===== src/rtl/uart_pkg.sv =====
// Shared UART definitions: receiver state encoding and parity mode constants.
package uart_pkg;

  localparam int unsigned PAR_NONE = 0;
  localparam int unsigned PAR_EVEN = 1;
  localparam int unsigned PAR_ODD  = 2;

  typedef enum logic [2:0] {
    ST_IDLE   = 3'd0,
    ST_START  = 3'd1,
    ST_DATA   = 3'd2,
    ST_PARITY = 3'd3,
    ST_STOP   = 3'd4
  } rx_state_e;

endpackage


===== src/rtl/uart_baud_tick.sv =====
// Oversample tick generator: one-cycle registered tick every baud_div+1 clocks.
module uart_baud_tick (
  input  logic        clk,
  input  logic        rst,
  input  logic        clear,
  input  logic [15:0] baud_div,
  output logic        tick
);

  logic [15:0] r_cnt;
  logic        r_tick;

  // Divide-by-(baud_div+1) counter; clear restarts the phase from zero.
  always_ff @(posedge clk or posedge rst) begin
    if (rst) begin
      r_cnt  <= '0;
      r_tick <= 1'b0;
    end else if (clear) begin
      r_cnt  <= '0;
      r_tick <= 1'b0;
    end else if (r_cnt == baud_div) begin
      r_cnt  <= '0;
      r_tick <= 1'b1;
    end else begin
      r_cnt  <= r_cnt + 16'd1;
      r_tick <= 1'b0;
    end
  end

  assign tick = r_tick;

endmodule


===== src/rtl/uart_rx_ovs.sv =====
// Oversampling UART receiver with parity/framing checks and a one-word output holding register.
module uart_rx_ovs
  import uart_pkg::*;
#(
  parameter int unsigned DATA_BITS   = 8,
  parameter int unsigned PARITY_MODE = 0,
  parameter int unsigned STOP_BITS   = 1,
  parameter int unsigned OVS         = 16
) (
  input  logic                 clk,
  input  logic                 rst,
  input  logic                 rx_en,
  input  logic                 rxd,
  input  logic [15:0]          baud_div,
  output logic [DATA_BITS-1:0] rx_data,
  output logic                 rx_valid,
  input  logic                 rx_ready,
  output logic                 parity_err,
  output logic                 frame_err,
  output logic                 overrun_err
);

  localparam int unsigned TW = $clog2(OVS);
  localparam int unsigned BW = 4;
  localparam logic [TW-1:0] START_MID = TW'(OVS / 2 - 1);
  localparam logic [TW-1:0] BIT_END   = TW'(OVS - 1);
  localparam logic [BW-1:0] LAST_DATA = BW'(DATA_BITS - 1);
  localparam logic [BW-1:0] LAST_STOP = BW'(STOP_BITS - 1);

  if (DATA_BITS < 5 || DATA_BITS > 9) begin : g_bad_data_bits
    $fatal(1, "uart_rx_ovs: DATA_BITS must be 5..9");
  end
  if (PARITY_MODE > PAR_ODD) begin : g_bad_parity
    $fatal(1, "uart_rx_ovs: PARITY_MODE must be 0, 1 or 2");
  end
  if (STOP_BITS != 1 && STOP_BITS != 2) begin : g_bad_stop
    $fatal(1, "uart_rx_ovs: STOP_BITS must be 1 or 2");
  end
  if (OVS != 8 && OVS != 16) begin : g_bad_ovs
    $fatal(1, "uart_rx_ovs: OVS must be 8 or 16");
  end

  rx_state_e            r_state;
  logic                 r_rxd_meta;
  logic                 r_rxd_sync;
  logic                 r_rxd_prev;
  logic [TW-1:0]        r_tick_cnt;
  logic [BW-1:0]        r_bit_cnt;
  logic [DATA_BITS-1:0] r_shift;
  logic                 r_par_err;
  logic                 r_frm_err;
  logic [DATA_BITS-1:0] r_rx_data;
  logic                 r_rx_valid;
  logic                 r_parity_err;
  logic                 r_frame_err;
  logic                 r_overrun_err;

  logic w_tick;
  logic w_fall;
  logic w_bit_end;
  logic w_par_exp;

  // Tick phase is held at zero while idle so the first tick of a frame is aligned to the start edge.
  uart_baud_tick u_tick (
    .clk      (clk),
    .rst      (rst),
    .clear    (r_state == ST_IDLE),
    .baud_div (baud_div),
    .tick     (w_tick)
  );

  assign w_fall    = r_rxd_prev & ~r_rxd_sync;
  assign w_bit_end = w_tick && (r_tick_cnt == BIT_END);
  assign w_par_exp = (PARITY_MODE == PAR_ODD) ? ~(^r_shift) : ^r_shift;

  // Two-flop synchronizer plus a delayed copy for falling-edge detection.
  always_ff @(posedge clk or posedge rst) begin
    if (rst) begin
      r_rxd_meta <= 1'b1;
      r_rxd_sync <= 1'b1;
      r_rxd_prev <= 1'b1;
    end else begin
      r_rxd_meta <= rxd;
      r_rxd_sync <= r_rxd_meta;
      r_rxd_prev <= r_rxd_sync;
    end
  end

  // Frame FSM, mid-bit sampling and output holding register.
  always_ff @(posedge clk or posedge rst) begin
    if (rst) begin
      r_state       <= ST_IDLE;
      r_tick_cnt    <= '0;
      r_bit_cnt     <= '0;
      r_shift       <= '0;
      r_par_err     <= 1'b0;
      r_frm_err     <= 1'b0;
      r_rx_data     <= '0;
      r_rx_valid    <= 1'b0;
      r_parity_err  <= 1'b0;
      r_frame_err   <= 1'b0;
      r_overrun_err <= 1'b0;
    end else begin
      r_overrun_err <= 1'b0;
      if (r_rx_valid && rx_ready) begin
        r_rx_valid <= 1'b0;
      end
      if (!rx_en) begin
        r_state <= ST_IDLE;
      end else begin
        unique case (r_state)
          ST_IDLE: begin
            r_tick_cnt <= '0;
            r_bit_cnt  <= '0;
            r_par_err  <= 1'b0;
            r_frm_err  <= 1'b0;
            if (w_fall) begin
              r_state <= ST_START;
            end
          end
          ST_START: begin
            if (w_tick) begin
              if (r_tick_cnt == START_MID) begin
                r_tick_cnt <= '0;
                r_state    <= r_rxd_sync ? ST_IDLE : ST_DATA;
              end else begin
                r_tick_cnt <= r_tick_cnt + TW'(1);
              end
            end
          end
          ST_DATA: begin
            if (w_bit_end) begin
              r_tick_cnt <= '0;
              r_shift    <= {r_rxd_sync, r_shift[DATA_BITS-1:1]};
              if (r_bit_cnt == LAST_DATA) begin
                r_bit_cnt <= '0;
                r_state   <= (PARITY_MODE != PAR_NONE) ? ST_PARITY : ST_STOP;
              end else begin
                r_bit_cnt <= r_bit_cnt + BW'(1);
              end
            end else if (w_tick) begin
              r_tick_cnt <= r_tick_cnt + TW'(1);
            end
          end
          ST_PARITY: begin
            if (w_bit_end) begin
              r_tick_cnt <= '0;
              r_par_err  <= r_rxd_sync ^ w_par_exp;
              r_state    <= ST_STOP;
            end else if (w_tick) begin
              r_tick_cnt <= r_tick_cnt + TW'(1);
            end
          end
          ST_STOP: begin
            if (w_bit_end) begin
              r_tick_cnt <= '0;
              if (r_bit_cnt == LAST_STOP) begin
                r_state <= ST_IDLE;
                if (!r_rx_valid || rx_ready) begin
                  r_rx_data    <= r_shift;
                  r_parity_err <= r_par_err;
                  r_frame_err  <= r_frm_err | ~r_rxd_sync;
                  r_rx_valid   <= 1'b1;
                end else begin
                  r_overrun_err <= 1'b1;
                end
              end else begin
                r_bit_cnt <= r_bit_cnt + BW'(1);
                r_frm_err <= r_frm_err | ~r_rxd_sync;
              end
            end else if (w_tick) begin
              r_tick_cnt <= r_tick_cnt + TW'(1);
            end
          end
          default: r_state <= ST_IDLE;
        endcase
      end
    end
  end

  assign rx_data     = r_rx_data;
  assign rx_valid    = r_rx_valid;
  assign parity_err  = r_parity_err;
  assign frame_err   = r_frame_err;
  assign overrun_err = r_overrun_err;

endmodule


===== config.mk =====
export PLATFORM = ihp-sg13g2
export DESIGN_NAME = uart_rx_ovs
export DESIGN_NICKNAME = d
export VERILOG_FILES = /design/src/rtl/uart_pkg.sv /design/src/rtl/uart_baud_tick.sv /design/src/rtl/uart_rx_ovs.sv
export SDC_FILE = /design/constraint.sdc
export NUM_CORES = 1
export LEC_CHECK = 0
export BUFFER_PORTS_ARGS = -buffer_cell sg13g2_buf_2
export CORE_MARGIN = 18
export CORE_UTILIZATION = 53
export DETAILED_ROUTE_END_ITERATION = 6
export GPL_TIMING_DRIVEN = 0
export HOLD_SLACK_MARGIN = 0.05
export PLACE_DENSITY_LB_ADDON = 0.05
export RECOVER_POWER = 50
export SLEW_MARGIN = 20
export SYNTH_ARGS = -nofsm -noshare
export SYNTH_HDL_FRONTEND = slang
export SYNTH_SLANG_ARGS = --single-unit

===== constraint.sdc =====
create_clock -name clk -period 4.4 [get_ports clk]
set_clock_uncertainty 0.05 [all_clocks]
set_input_delay 0.66 -clock clk [delete_from_list [all_inputs] [get_ports clk]]
set_output_delay 0.66 -clock clk [all_outputs]
set_load 0.03 [all_outputs]

==> summary.log, run 1 <==
INFO  flow_run       max_cap_viol_count=0
INFO  timing         achievable-frequency=568MHz
INFO  floorplan      row_count=25
INFO  global_route   via_count_of_the_first_global_routing_pass=2,176
INFO  timing         rsz0062_at_grt=no
INFO  cts            cts-root-to-sink-buffers=2
INFO  floorplan      n_tap_cell=0
INFO  route          via_cell_ratio=6.21
INFO  logic_synthesis yosys_register_bits=53
INFO  timing         timing.final.setup_violations=0
INFO  logic_synthesis synth_fp_nets=294
INFO  cells_and_area final_net_count=354
INFO  power_and_ir_drop power.leakage=252nW
INFO  route          detail-route-antenna-nets=0
INFO  route          routed_wl=8000um
INFO  logic_synthesis area_share_of_the_leading_cell_type_in_the_synthesized_netlist=52.2%
INFO  cells_and_area layout-drive-gt1-share=10.2%
INFO  logic_synthesis share_of_the_yosys_chip_area_belonging_to_registers=52.2%
INFO  placed_design  place_congestion=0.505
INFO  route          dr_total_vias=2,073
INFO  cts            post_cts_resize_count=0
INFO  cts            clkLatencyLatePin=0.24ns
INFO  logic_synthesis post_synth_main_area_contributors=sg13g2_dfrbpq_1, sg13g2_xor2_1, sg13g2_mux2_1
INFO  logic_synthesis syn-mean-instance-area=18.2um^2
INFO  logic_synthesis yosysWarnings=1
INFO  worst_setup_path crit_arrival=1.83ns
INFO  logic_synthesis syn-instance-count=273
INFO  timing         pnr_worst_setup_slack=2.64ns
INFO  global_route   groute.usage.overall=6.63%
INFO  worst_setup_path type_of_origin_of_the_critical_path=flop
INFO  route          routed-wl-metal4=131um
INFO  cts            cts_root_buf=sg13g2_buf_4
INFO  worst_setup_path kind_of_end_point_of_the_critical_path=flop
INFO  min_path       min_path_type=reg2reg
INFO  power_and_ir_drop total_power=868uW
INFO  placed_design  io_buf_count=31
INFO  outcome        outcome=finished clean
INFO  cells_and_area layout_commonest_cell=sg13g2_dfrbpq_1
INFO  timing         fin_crit=1.76ns
INFO  timing         worst_slew_margin_relative_to_its_limit=81.0%
INFO  timing         finalCritPeriodShare=40.0%
INFO  route          drtPass1Iterations=4
INFO  timing         tightest_slew=0.476ns
INFO  cells_and_area layout.cells.non_filler=334
INFO  global_route   grt_overflow_total=0
INFO  power_and_ir_drop worst_ir_drop_vdd=1.12mV
INFO  floorplan      horizontal_extent_of_the_die=133um
INFO  logic_synthesis synth_cell_types=31
INFO  worst_setup_path crit_type=reg2reg
INFO  cells_and_area syn_to_final_growth=10.7%
INFO  floorplan      initial_utilization=54.5%
INFO  cts            h-tree-depth=3
INFO  worst_setup_path critical_path_peak_fanout=8
INFO  floorplan      top_level_ports=33
INFO  global_route   largest_net_degree_at_the_start_of_global_routing=9
INFO  power_and_ir_drop power.density=158nW/um^2
INFO  route          wl_per_cell=23.9um
INFO  floorplan      dieHeight=133um
INFO  route          initialDrtViolationCount=99
INFO  timing         totalNegativeSetupSlack=0ns
INFO  cells_and_area final_cell_mix=sg13g2_dfrbpq_1, sg13g2_buf_1, sg13g2_xor2_1, sg13g2_nor2_1, sg13g2_buf_2
INFO  timing         finalHoldViolCount=0
INFO  timing         fanout_violations=0
INFO  route          metal2_length=4110um
INFO  route          routed-wl-metal3=3750um
INFO  logic_synthesis post_synth_instance_area=4970um^2
INFO  global_route   antenna_found_initial=0
INFO  cts            tritoncts.num_buffers=9
INFO  cts            cts.clk_slew.worst_paths=0.05ns
INFO  logic_synthesis yosys.area.top_type=sg13g2_dfrbpq_1
INFO  cts            holdBufCountCts=0
INFO  cells_and_area antennaDiodeCount=0
INFO  timing         timing_max_transition_violations_final=0
INFO  cts            number_of_sinks_handled_by_clock_tree_synthesis=53
INFO  placed_design  dp_hpwl=5940um
INFO  route          drc_errors=0
INFO  cells_and_area finalCoreUtilization=60.4%
INFO  floorplan      core_area=9120um^2
INFO  global_route   global_route_wire_length_before_repair=13,300um
INFO  worst_setup_path worstPathRequired=4.47ns
INFO  floorplan      die_area=17,600um^2
INFO  cts            cts_setup_buffers=0
INFO  placed_design  dpl.cell_count=322
INFO  placed_design  dpl_worst_slack=2.41ns
INFO  cts            tritoncts=built
worst max-delay path, stage by stage (launching register included):
cell and delay, ns:
sg13g2_dfrbpq_1 0.18, sg13g2_dlygate4sd2_1 0.22, sg13g2_buf_1 0.15, sg13g2_nor2_1 0.15
sg13g2_nand3_1 0.20, sg13g2_nor3_2 0.15, sg13g2_buf_2 0.12, sg13g2_buf_1 0.21
sg13g2_mux2_1 0.21
Yosys cell counts:
library cell	instances
sg13g2_o21ai_1	14
sg13g2_nand4_1	9
sg13g2_xor2_1	29
sg13g2_nor4_2	1
sg13g2_and2_1	8
sg13g2_nor2_2	1
sg13g2_nand2_1	16
sg13g2_nor2_1	27
sg13g2_a221oi_1	1
sg13g2_xnor2_1	10
sg13g2_buf_2	2
sg13g2_and4_1	6
sg13g2_inv_1	7
sg13g2_nor3_1	3
sg13g2_and2_2	1
sg13g2_dfrbpq_1	53
sg13g2_a21oi_1	18
sg13g2_nor4_1	5
sg13g2_nand3_1	8
sg13g2_nand2b_1	8
sg13g2_nor2b_1	6
sg13g2_nor3_2	1
sg13g2_a22oi_1	2
sg13g2_and3_2	1
sg13g2_or4_1	1
sg13g2_and3_1	2
sg13g2_buf_4	1
sg13g2_buf_1	8
sg13g2_a21o_1	5
sg13g2_mux2_1	17
sg13g2_or2_1	2
layout make-up:
| cell class | count | area (um^2) |
|---|---|---|
| multi-input combinational | 202 | 2240 |
| timing repair buffer | 49 | 390 |
| inverter | 7 | 38.1 |
| clock buffer | 9 | 131 |
| clock inverter | 3 | 16.3 |
| fill | 473 | 3610 |
| sequential | 53 | 2600 |
| buffer | 11 | 90.7 |
logic make-up (layout without fill, tap and decap cells):
family	count (synthesis)	count (layout)	share of synthesized area, %
AO/OA/AOI/OAI	40	40	7.85
XOR/XNOR	39	39	11.4
buffers and inverters	18	79	2.59
flip-flops	53	53	52.2
multiplexers	17	17	6.20
AND/OR/NAND/NOR	106	106	19.7
final timing paths:
| kind | startpoint | to | slack (ns) | depth (start not counted) |
|---|---|---|---|---|
| worst max-delay path | r_state[0] | rx_data[2] | 2.64 | 8 |
| worst min-delay path | r_rxd_meta | r_rxd_sync | 0.15 | 0 |
| worst max register to register | r_state[0] | rx_data[2] | 2.64 | 8 |
| worst min register to register | r_rxd_meta | r_rxd_sync | 0.15 | 0 |
| max in group asynchronous | rst | r_rxd_sync | 2.94 | 5 |
| min in group asynchronous | rst | rx_valid | 0.65 | 2 |
routing by layer:
layer	track usage [%]	up-vias	part of all wire [%]
Metal1	-	1101	-
Metal2	16.1	944	51
Metal3	11.0	28	47
Metal4	0	0	1.6
Metal5	0	-	0
where the power goes:
part	internal, mW	switching [mW]	total (mW)
Sequential	0.649	0.00142	0.650
Clock	0.0776	0.104	0.181
Combinational	0.0150	0.0211	0.0360
sequential cells by signal (all words and copies together) (netlist names), 3 cells and up:
register      flops
u_tick.r_cnt     16
r_shift           8
rx_data           8
r_bit_cnt         4
r_tick_cnt        4
r_state           3
through the flow:
| stage | area [um^2] | hold slack, ns |
|---|---|---|
| 5_1_grt | 5500 | 0.157 |
| 3_5_place_dp | 5380 | 0.138 |
| 3_3_place_gp | 5250 | 0.137 |
| 6_report | 5500 | 0.151 |
| 4_1_cts | 5530 | 0.153 |
| 2_1_floorplan | 4970 | 0.134 |
(Power assumes the default switching activity.)
==> inputs of run 2 (changes only) <==
==> constraint.sdc (replaced) <==
create_clock -name clk -period 1.8 [get_ports clk]
set_clock_uncertainty 0.05 [all_clocks]
set_input_delay 0.27 -clock clk [delete_from_list [all_inputs] [get_ports clk]]
set_output_delay 0.27 -clock clk [all_outputs]
set_load 0.03 [all_outputs]
==> run 2 against run 1 <==
Against the previous run: clock power grew 140%; register-to-register slack worse by 2.4 ns; flip-flop and latch count unchanged; first-iteration DRC count unchanged; non-clock buffer count did not move; largest power group unchanged; critical path type unchanged.
==> summary.log, run 2 (synthesized netlist as in run 1, its figures left out) <==
INFO  cells_and_area filler_cell_count=472 [was 473]
INFO  route          routed-wl-metal4=146um [was 131 um]
INFO  timing         pnr_worst_setup_slack=0.221ns [was 2.64 ns]
INFO  cts            cts_setup_buffers=0 [unchanged]
INFO  worst_setup_path crit_arrival=1.65ns [was 1.83 ns]
INFO  placed_design  io_buf_count=31 [unchanged]
INFO  power_and_ir_drop power.leakage=252nW [about the same]
INFO  placed_design  dpl_worst_slack=0.197ns [was 2.41 ns]
INFO  global_route   global_route.usage.metal3=11.0% [unchanged]
INFO  floorplan      initial_utilization=54.5% [unchanged]
INFO  worst_setup_path crit_path_cell_trace=nor4_1 -> nand3_1 -> nor3_2 -> buf_2 -> buf_1 -> mux2_1 [was dlygate4sd2_1 -> buf_1 -> nor2_1 -> nand3_1 -> nor3_2 -> buf_2 -> buf_1 -> mux2_1]
INFO  route          drtPass1Iterations=4 [unchanged]
INFO  worst_setup_path kind_of_end_point_of_the_critical_path=flop [unchanged]
INFO  timing         worst_slew_margin_relative_to_its_limit=81.0% [about the same]
INFO  cts            tritoncts.num_buffers=9 [unchanged]
INFO  floorplan      die_area=17,600um^2 [unchanged]
INFO  cells_and_area syn_to_final_growth=10.8% [was 10.7%]
INFO  global_route   via_count_of_the_first_global_routing_pass=2,176 [unchanged]
INFO  route          drc_errors=0 [unchanged]
INFO  timing         fin_crit=1.58ns [was 1.76 ns]
INFO  floorplan      top_level_ports=33 [unchanged]
INFO  floorplan      row_count=25 [unchanged]
INFO  timing         rsz0062_at_grt=no [unchanged]
INFO  worst_setup_path reg2reg_to=rx_data[2] [unchanged]
INFO  timing         achievable-frequency=633MHz [was 568 MHz]
INFO  worst_setup_path crit_reg_reg_startpoint=r_bit_cnt[0] [was r_state[0]]
INFO  cells_and_area multi_input_area=2250um^2 [was 2240 um^2]
INFO  floorplan      horizontal_extent_of_the_die=133um [unchanged]
INFO  cts            cts.clk_slew.worst_paths=0.06ns [was 0.05 ns]
INFO  cts            h-tree-depth=3 [unchanged]
INFO  cells_and_area layout_commonest_cell=sg13g2_dfrbpq_1 [unchanged]
INFO  route          via_cell_ratio=6.23 [was 6.21]
INFO  worst_setup_path worstPathRequired=1.87ns [was 4.47 ns]
INFO  power_and_ir_drop worst_ir_drop_vdd=2.74mV [was 1.12 mV]
INFO  worst_setup_path max_stage_delay_on_crit_path=0.25ns [was 0.22 ns]
INFO  cells_and_area top_register=u_tick.r_cnt [unchanged]
INFO  floorplan      core_area=9120um^2 [unchanged]
INFO  timing         timing_max_transition_violations_final=0 [unchanged]
INFO  min_path       hold_end=r_rxd_meta [was r_rxd_sync]
INFO  timing         tightest_slew=0.476ns [about the same]
INFO  cells_and_area final_net_count=354 [unchanged]
INFO  global_route   global_route_wire_length_before_repair=13,300um [unchanged]
INFO  global_route   grt_overflow_total=0 [unchanged]
INFO  timing         fanout_violations=0 [unchanged]
INFO  route          detail-route-antenna-nets=0 [unchanged]
INFO  cells_and_area register_area=2600um^2 [unchanged]
INFO  timing         totalNegativeSetupSlack=0ns [unchanged]
INFO  floorplan      n_tap_cell=0 [unchanged]
INFO  cts            post_cts_resize_count=0 [unchanged]
INFO  min_path       hold_path_depth=2 [was 0]
INFO  cts            tritoncts=built [unchanged]
INFO  global_route   grt_busiest_layer=Metal2 [unchanged]
INFO  route          metal2_length=4090um [was 4110 um]
INFO  timing         finalCritPeriodShare=87.7% [was 40.0%]
INFO  route          routed_wl=7990um [was 8000 um]
INFO  flow_run       max_cap_viol_count=0 [unchanged]
INFO  power_and_ir_drop power.density=385nW/um^2 [was 158 nW/um^2]
INFO  route          routed-wl-metal3=3750um [about the same]
INFO  worst_setup_path worst_path_max_delay_cell=sg13g2_dfrbpq_1 [was sg13g2_dlygate4sd2_1]
INFO  route          initialDrtViolationCount=99 [unchanged]
INFO  global_route   antenna_found_initial=0 [unchanged]
INFO  outcome        outcome=finished clean [unchanged]
INFO  global_route   use_metal4=0% [unchanged]
INFO  floorplan      dieHeight=133um [unchanged]
INFO  cts            cts-root-to-sink-buffers=2 [unchanged]
INFO  cts            cts_root_buf=sg13g2_buf_4 [unchanged]
INFO  cells_and_area antennaDiodeCount=0 [unchanged]
INFO  route          dr_total_vias=2,082 [was 2,073]
INFO  worst_setup_path ff2ff_setup_slack=0.22ns [was 2.64 ns]
INFO  min_path       hold_start=rxd [was r_rxd_meta]
INFO  global_route   grt_util_metal2=16.1% [unchanged]
INFO  cells_and_area layout-drive-gt1-share=10.8% [was 10.2%]
INFO  timing         timing.final.setup_violations=0 [unchanged]
INFO  timing         finalHoldViolCount=0 [unchanged]
INFO  route          wl_per_cell=23.9um [about the same]
INFO  cts            holdBufCountCts=0 [unchanged]
INFO  cts            clkLatencyLatePin=0.23ns [was 0.24 ns]
INFO  placed_design  dp_hpwl=5940um [unchanged]
INFO  cells_and_area final_cell_mix=sg13g2_dfrbpq_1, sg13g2_buf_1, sg13g2_xor2_1, sg13g2_nor2_1, sg13g2_buf_2 [unchanged]
INFO  cells_and_area largest_register_ffs=16 [unchanged]
INFO  global_route   largest_net_degree_at_the_start_of_global_routing=9 [unchanged]
INFO  worst_setup_path crit_type=reg2reg [unchanged]
INFO  global_route   groute.usage.overall=6.63% [unchanged]
INFO  placed_design  dpl.cell_count=322 [unchanged]
INFO  cells_and_area finalCoreUtilization=60.4% [about the same]
INFO  worst_setup_path critical_path_peak_fanout=8 [unchanged]
INFO  min_path       min_path_type=in2reg [was reg2reg]
INFO  worst_setup_path type_of_origin_of_the_critical_path=flop [unchanged]
INFO  cts            number_of_sinks_handled_by_clock_tree_synthesis=53 [unchanged]
INFO  placed_design  place_congestion=0.505 [unchanged]
INFO  cells_and_area layout.cells.non_filler=334 [unchanged]
INFO  worst_setup_path r2r.worst_path.cells=6 [was 8]
run 2: cell count changes in the layout (fill, tap and decap cells not counted), sizes merged:
cell and change:
buf +1, dlygate4sd2 -1
run 2: worst max-delay path, delay by kind of cell, from the launching register on:
| kind | cells | cell delay (ns) |
|---|---|---|
| AND/OR/NAND/NOR | 3 | 0.61 |
| flip-flops | 1 | 0.25 |
| buffers and inverters | 2 | 0.33 |
| multiplexers | 1 | 0.21 |
run 2: how the worst max path moves through the flow:
stage                 startpoint                to  cells after the start
floorplan                    rst         frame_err                      1
global placement             rst      r_bit_cnt[2]                      2
detailed placement   baud_div[2]  u_tick.r_cnt[13]                      8
CTS                 r_bit_cnt[0]        rx_data[2]                      6
global route        r_bit_cnt[0]        rx_data[2]                      6
finish              r_bit_cnt[0]        rx_data[2]                      6
run 2: layer usage:
layer	part of all wire (%)	vias up
Metal1	-	1101
Metal2	51	946
Metal3	47	33
Metal4	1.8	2
Metal5	0.050	-
run 2: power by group:
| group | internal, mW | total (mW) | switching, mW |
|---|---|---|---|
| Clock | 0.190 | 0.443 | 0.253 |
| Sequential | 1.59 | 1.59 | 0.00359 |
| Combinational | 0.0371 | 0.0887 | 0.0516 |
run 2: cell type report:
type                            count  share of cell area, %
Sequential cell                    53                   47.1
Multi-Input combinational cell    202                   40.8
Timing Repair Buffer               49                   7.08
Clock buffer                        9                   2.37
Buffer                             11                   1.65
Inverter                            7                  0.692
Clock inverter                      3                  0.296
run 2: per-stage QoR:
stage	hold WS (ns)	instance area (um^2)	power [mW]
finish	0.0920	5510	2.12
global route	0.0605	5510	2.19
CTS	0.0804	5530	2.14
detailed placement	0.138	5380	1.70
global placement	0.137	5250	1.70
floorplan	0.134	4970	1.67
==> inputs of run 3 (changes only) <==
--- a/config.mk
+++ b/config.mk
@@ -5,7 +5,7 @@
 export SDC_FILE = /design/constraint.sdc
 export NUM_CORES = 1
 export LEC_CHECK = 0
-export BUFFER_PORTS_ARGS = -buffer_cell sg13g2_buf_2
+export BUFFER_PORTS_ARGS = -buffer_cell sg13g2_buf_1
 export CORE_MARGIN = 18
 export CORE_UTILIZATION = 53
 export DETAILED_ROUTE_END_ITERATION = 6
==> run 3 against run 2 <==
Against the previous run: critical path depth is 2 higher; clock-buffer cell count unchanged; non-clock buffer count unchanged; core utilization is 0.38 points lower; clock power hardly changed; worst setup slack better by 0.029 ns; first-iteration DRC count is 32% higher; sequential share of layout area grew 0.30 points; via count is 3.0% lower; die area is the same; flip-flop and latch count unchanged; combinational power fell by 5.6%.
==> summary.log, run 3 (synthesized netlist as in run 1, its figures left out) <==
INFO  timing         tightest_slew=0.488ns [was 0.476 ns]
INFO  cts            tritoncts.num_buffers=9 [unchanged]
INFO  flow_run       max_cap_viol_count=0 [unchanged]
INFO  power_and_ir_drop pwr-share-seq=75.2% [was 75.0%]
INFO  route          routed-wl-metal3=3650um [was 3750 um]
INFO  cts            post_cts_resize_count=0 [unchanged]
INFO  outcome        outcome=finished clean [unchanged]
INFO  route          drc_errors=0 [unchanged]
INFO  cts            clkLatencyLatePin=0.24ns [was 0.23 ns]
INFO  route          wl_per_cell=23.5um [was 23.9 um]
INFO  cells_and_area antennaDiodeCount=0 [unchanged]
INFO  floorplan      dieHeight=133um [unchanged]
INFO  floorplan      initial_utilization=54.5% [unchanged]
INFO  power_and_ir_drop power.leakage=250nW [was 252 nW]
INFO  cells_and_area top_register=u_tick.r_cnt [unchanged]
INFO  min_path       hold_path_depth=2 [unchanged]
INFO  route          routed_wl=7840um [was 7990 um]
INFO  placed_design  dp_hpwl=6020um [was 5940 um]
INFO  cts            cts_setup_buffers=0 [unchanged]
INFO  worst_setup_path crit_type=reg2reg [unchanged]
INFO  global_route   groute.usage.overall=6.46% [was 6.63%]
INFO  timing         timing_max_transition_violations_final=0 [unchanged]
INFO  timing         finalHoldViolCount=0 [unchanged]
INFO  floorplan      top_level_ports=33 [unchanged]
INFO  power_and_ir_drop power_frac_clock=20.8% [was 20.9%]
INFO  worst_setup_path critical_path.startpoint=r_state[0] [was r_bit_cnt[0]]
INFO  route          dr_total_vias=2,020 [was 2,082]
INFO  route          detail-route-antenna-nets=0 [unchanged]
INFO  power_and_ir_drop power.density=386nW/um^2 [was 385 nW/um^2]
INFO  timing         timing.final.setup_violations=0 [unchanged]
INFO  cells_and_area final_net_count=354 [unchanged]
INFO  cells_and_area layout_commonest_cell=sg13g2_buf_1 [was sg13g2_dfrbpq_1]
INFO  timing         worst_slew_margin_relative_to_its_limit=80.5% [was 81.0%]
INFO  worst_setup_path critical_path_peak_fanout=8 [unchanged]
INFO  placed_design  dpl_worst_slack=0.216ns [was 0.197 ns]
INFO  cts            holdBufCountCts=0 [unchanged]
INFO  power_and_ir_drop internal-power=1.81mW [about the same]
INFO  global_route   largest_net_degree_at_the_start_of_global_routing=9 [unchanged]
INFO  cts            cts_root_buf=sg13g2_buf_4 [unchanged]
INFO  cts            h-tree-depth=3 [unchanged]
INFO  global_route   antenna_found_initial=0 [unchanged]
INFO  cts            cts.clk_slew.worst_paths=0.05ns [was 0.06 ns]
INFO  route          via_cell_ratio=6.05 [was 6.23]
INFO  cells_and_area largest_register_ffs=16 [unchanged]
INFO  route          initialDrtViolationCount=131 [was 99]
INFO  timing         fin_crit=1.55ns [was 1.58 ns]
INFO  floorplan      die_area=17,600um^2 [unchanged]
INFO  placed_design  io_buf_count=31 [unchanged]
INFO  worst_setup_path r2r.worst_path.cells=8 [was 6]
INFO  route          metal2_length=4070um [was 4090 um]
INFO  power_and_ir_drop sw_frac_of_total=14.4% [was 14.5%]
INFO  cts            number_of_sinks_handled_by_clock_tree_synthesis=53 [unchanged]
INFO  floorplan      horizontal_extent_of_the_die=133um [unchanged]
INFO  global_route   global_route_wire_length_before_repair=12,800um [was 13,300 um]
INFO  floorplan      core_area=9120um^2 [unchanged]
INFO  worst_setup_path type_of_origin_of_the_critical_path=flop [unchanged]
INFO  timing         rsz0062_at_grt=no [unchanged]
INFO  power_and_ir_drop net-switching-power=306uW [was 308 uW]
INFO  power_and_ir_drop total_power=2.11mW [was 2.12 mW]
INFO  timing         achievable-frequency=645MHz [was 633 MHz]
INFO  global_route   via_count_of_the_first_global_routing_pass=2,119 [was 2,176]
INFO  route          drtPass1Iterations=4 [unchanged]
INFO  cts            tritoncts=built [unchanged]
INFO  timing         fanout_violations=0 [unchanged]
INFO  timing         finalCritPeriodShare=86.1% [was 87.7%]
INFO  floorplan      n_tap_cell=0 [unchanged]
INFO  min_path       hold_start=rxd [unchanged]
INFO  power_and_ir_drop combinationalPowerShare=4.0% [was 4.2%]
INFO  min_path       min_path_type=in2reg [unchanged]
INFO  worst_setup_path kind_of_end_point_of_the_critical_path=flop [unchanged]
INFO  cells_and_area syn_to_final_growth=10.1% [was 10.8%]
INFO  timing         final.hold.worst_slack=0.0895ns [was 0.0920 ns]
INFO  cts            cts-root-to-sink-buffers=2 [unchanged]
INFO  power_and_ir_drop worst_ir_drop_vdd=2.72mV [was 2.74 mV]
INFO  placed_design  place_congestion=0.506 [was 0.505]
INFO  floorplan      row_count=25 [unchanged]
INFO  worst_setup_path worstPathRequired=1.87ns [about the same]
INFO  route          routed-wl-metal4=126um [was 146 um]
INFO  worst_setup_path crit_reg_reg_startpoint=r_state[0] [was r_bit_cnt[0]]
INFO  worst_setup_path crit_arrival=1.62ns [was 1.65 ns]
INFO  cells_and_area layout-drive-gt1-share=5.09% [was 10.8%]
INFO  cells_and_area final_cell_mix=sg13g2_buf_1, sg13g2_dfrbpq_1, sg13g2_xor2_1, sg13g2_nor2_1, sg13g2_a21oi_1 [was sg13g2_dfrbpq_1, sg13g2_buf_1, sg13g2_xor2_1, sg13g2_nor2_1, sg13g2_buf_2]
INFO  global_route   grt_overflow_total=0 [unchanged]
INFO  timing         pnr_worst_setup_slack=0.250ns [was 0.221 ns]
## run 3: cell types whose count changed in the layout (fill, tap and decap cells not counted)
| cell | before | now |
|---|---|---|
| sg13g2_buf_1 | 38 | 57 |
| sg13g2_buf_2 | 21 | 2 |
## run 3: area by class of cell
cell class              count  area, um^2
fillers                   477        3640
multi-input cells         202        2250
repair buffers             49         356
flip-flops and latches     53        2600
clock inverters             3        16.3
inverters                   7        38.1
clock buffers               9         131
plain buffers              11        90.7
## run 3: per-layer routing
metal / vias to the layer above / part of all wire [%] / global-route usage (%)
Metal5: - / 0 / 0
Metal1: 1098 / - / -
Metal2: 897 / 52 / 16.1
Metal4: 0 / 1.6 / 0
Metal3: 25 / 47 / 10.4
## run 3: worst paths after layout
check,to,slack [ns]
max,rx_data[2],0.25
min,r_rxd_meta,0.09
min in group asynchronous,rx_valid,0.25
max reg2reg,rx_data[2],0.25
max in group asynchronous,u_tick.r_cnt[12],0.71
min reg2reg,r_rxd_sync,0.15
## run 3: stage by stage
stage / instance area [um^2] / util [%] / TNS, ns / instances
floorplan: 4970 / - / 0 / 273
global placement: 5200 / 57.0 / -2.51 / 304
detailed placement: 5330 / 58.4 / 0 / 322
CTS: 5470 / 60.0 / 0 / 334
global route: 5470 / 60.0 / 0 / 334
finish: 5470 / 60.0 / 0 / 334
## run 3: power by group through the flow
stage          Sequential [mW]  Combinational [mW]  Clock, mW
2_1_floorplan             1.61              0.0526          0
3_3_place_gp              1.62              0.0759          0
3_5_place_dp              1.61              0.0838          0
4_1_cts                   1.59              0.0844      0.465
5_1_grt                   1.59              0.0936      0.504
6_report                  1.59              0.0837      0.441
## run 3: critical path, cell delays in order, from the launching register on
cell,delay [ns]
sg13g2_dfrbpq_1,0.18
sg13g2_buf_4,0.07
sg13g2_buf_1,0.14
sg13g2_nor2_2,0.11
sg13g2_nand3_1,0.18
sg13g2_nor3_2,0.15
sg13g2_buf_2,0.12
sg13g2_buf_1,0.21
sg13g2_mux2_1,0.22
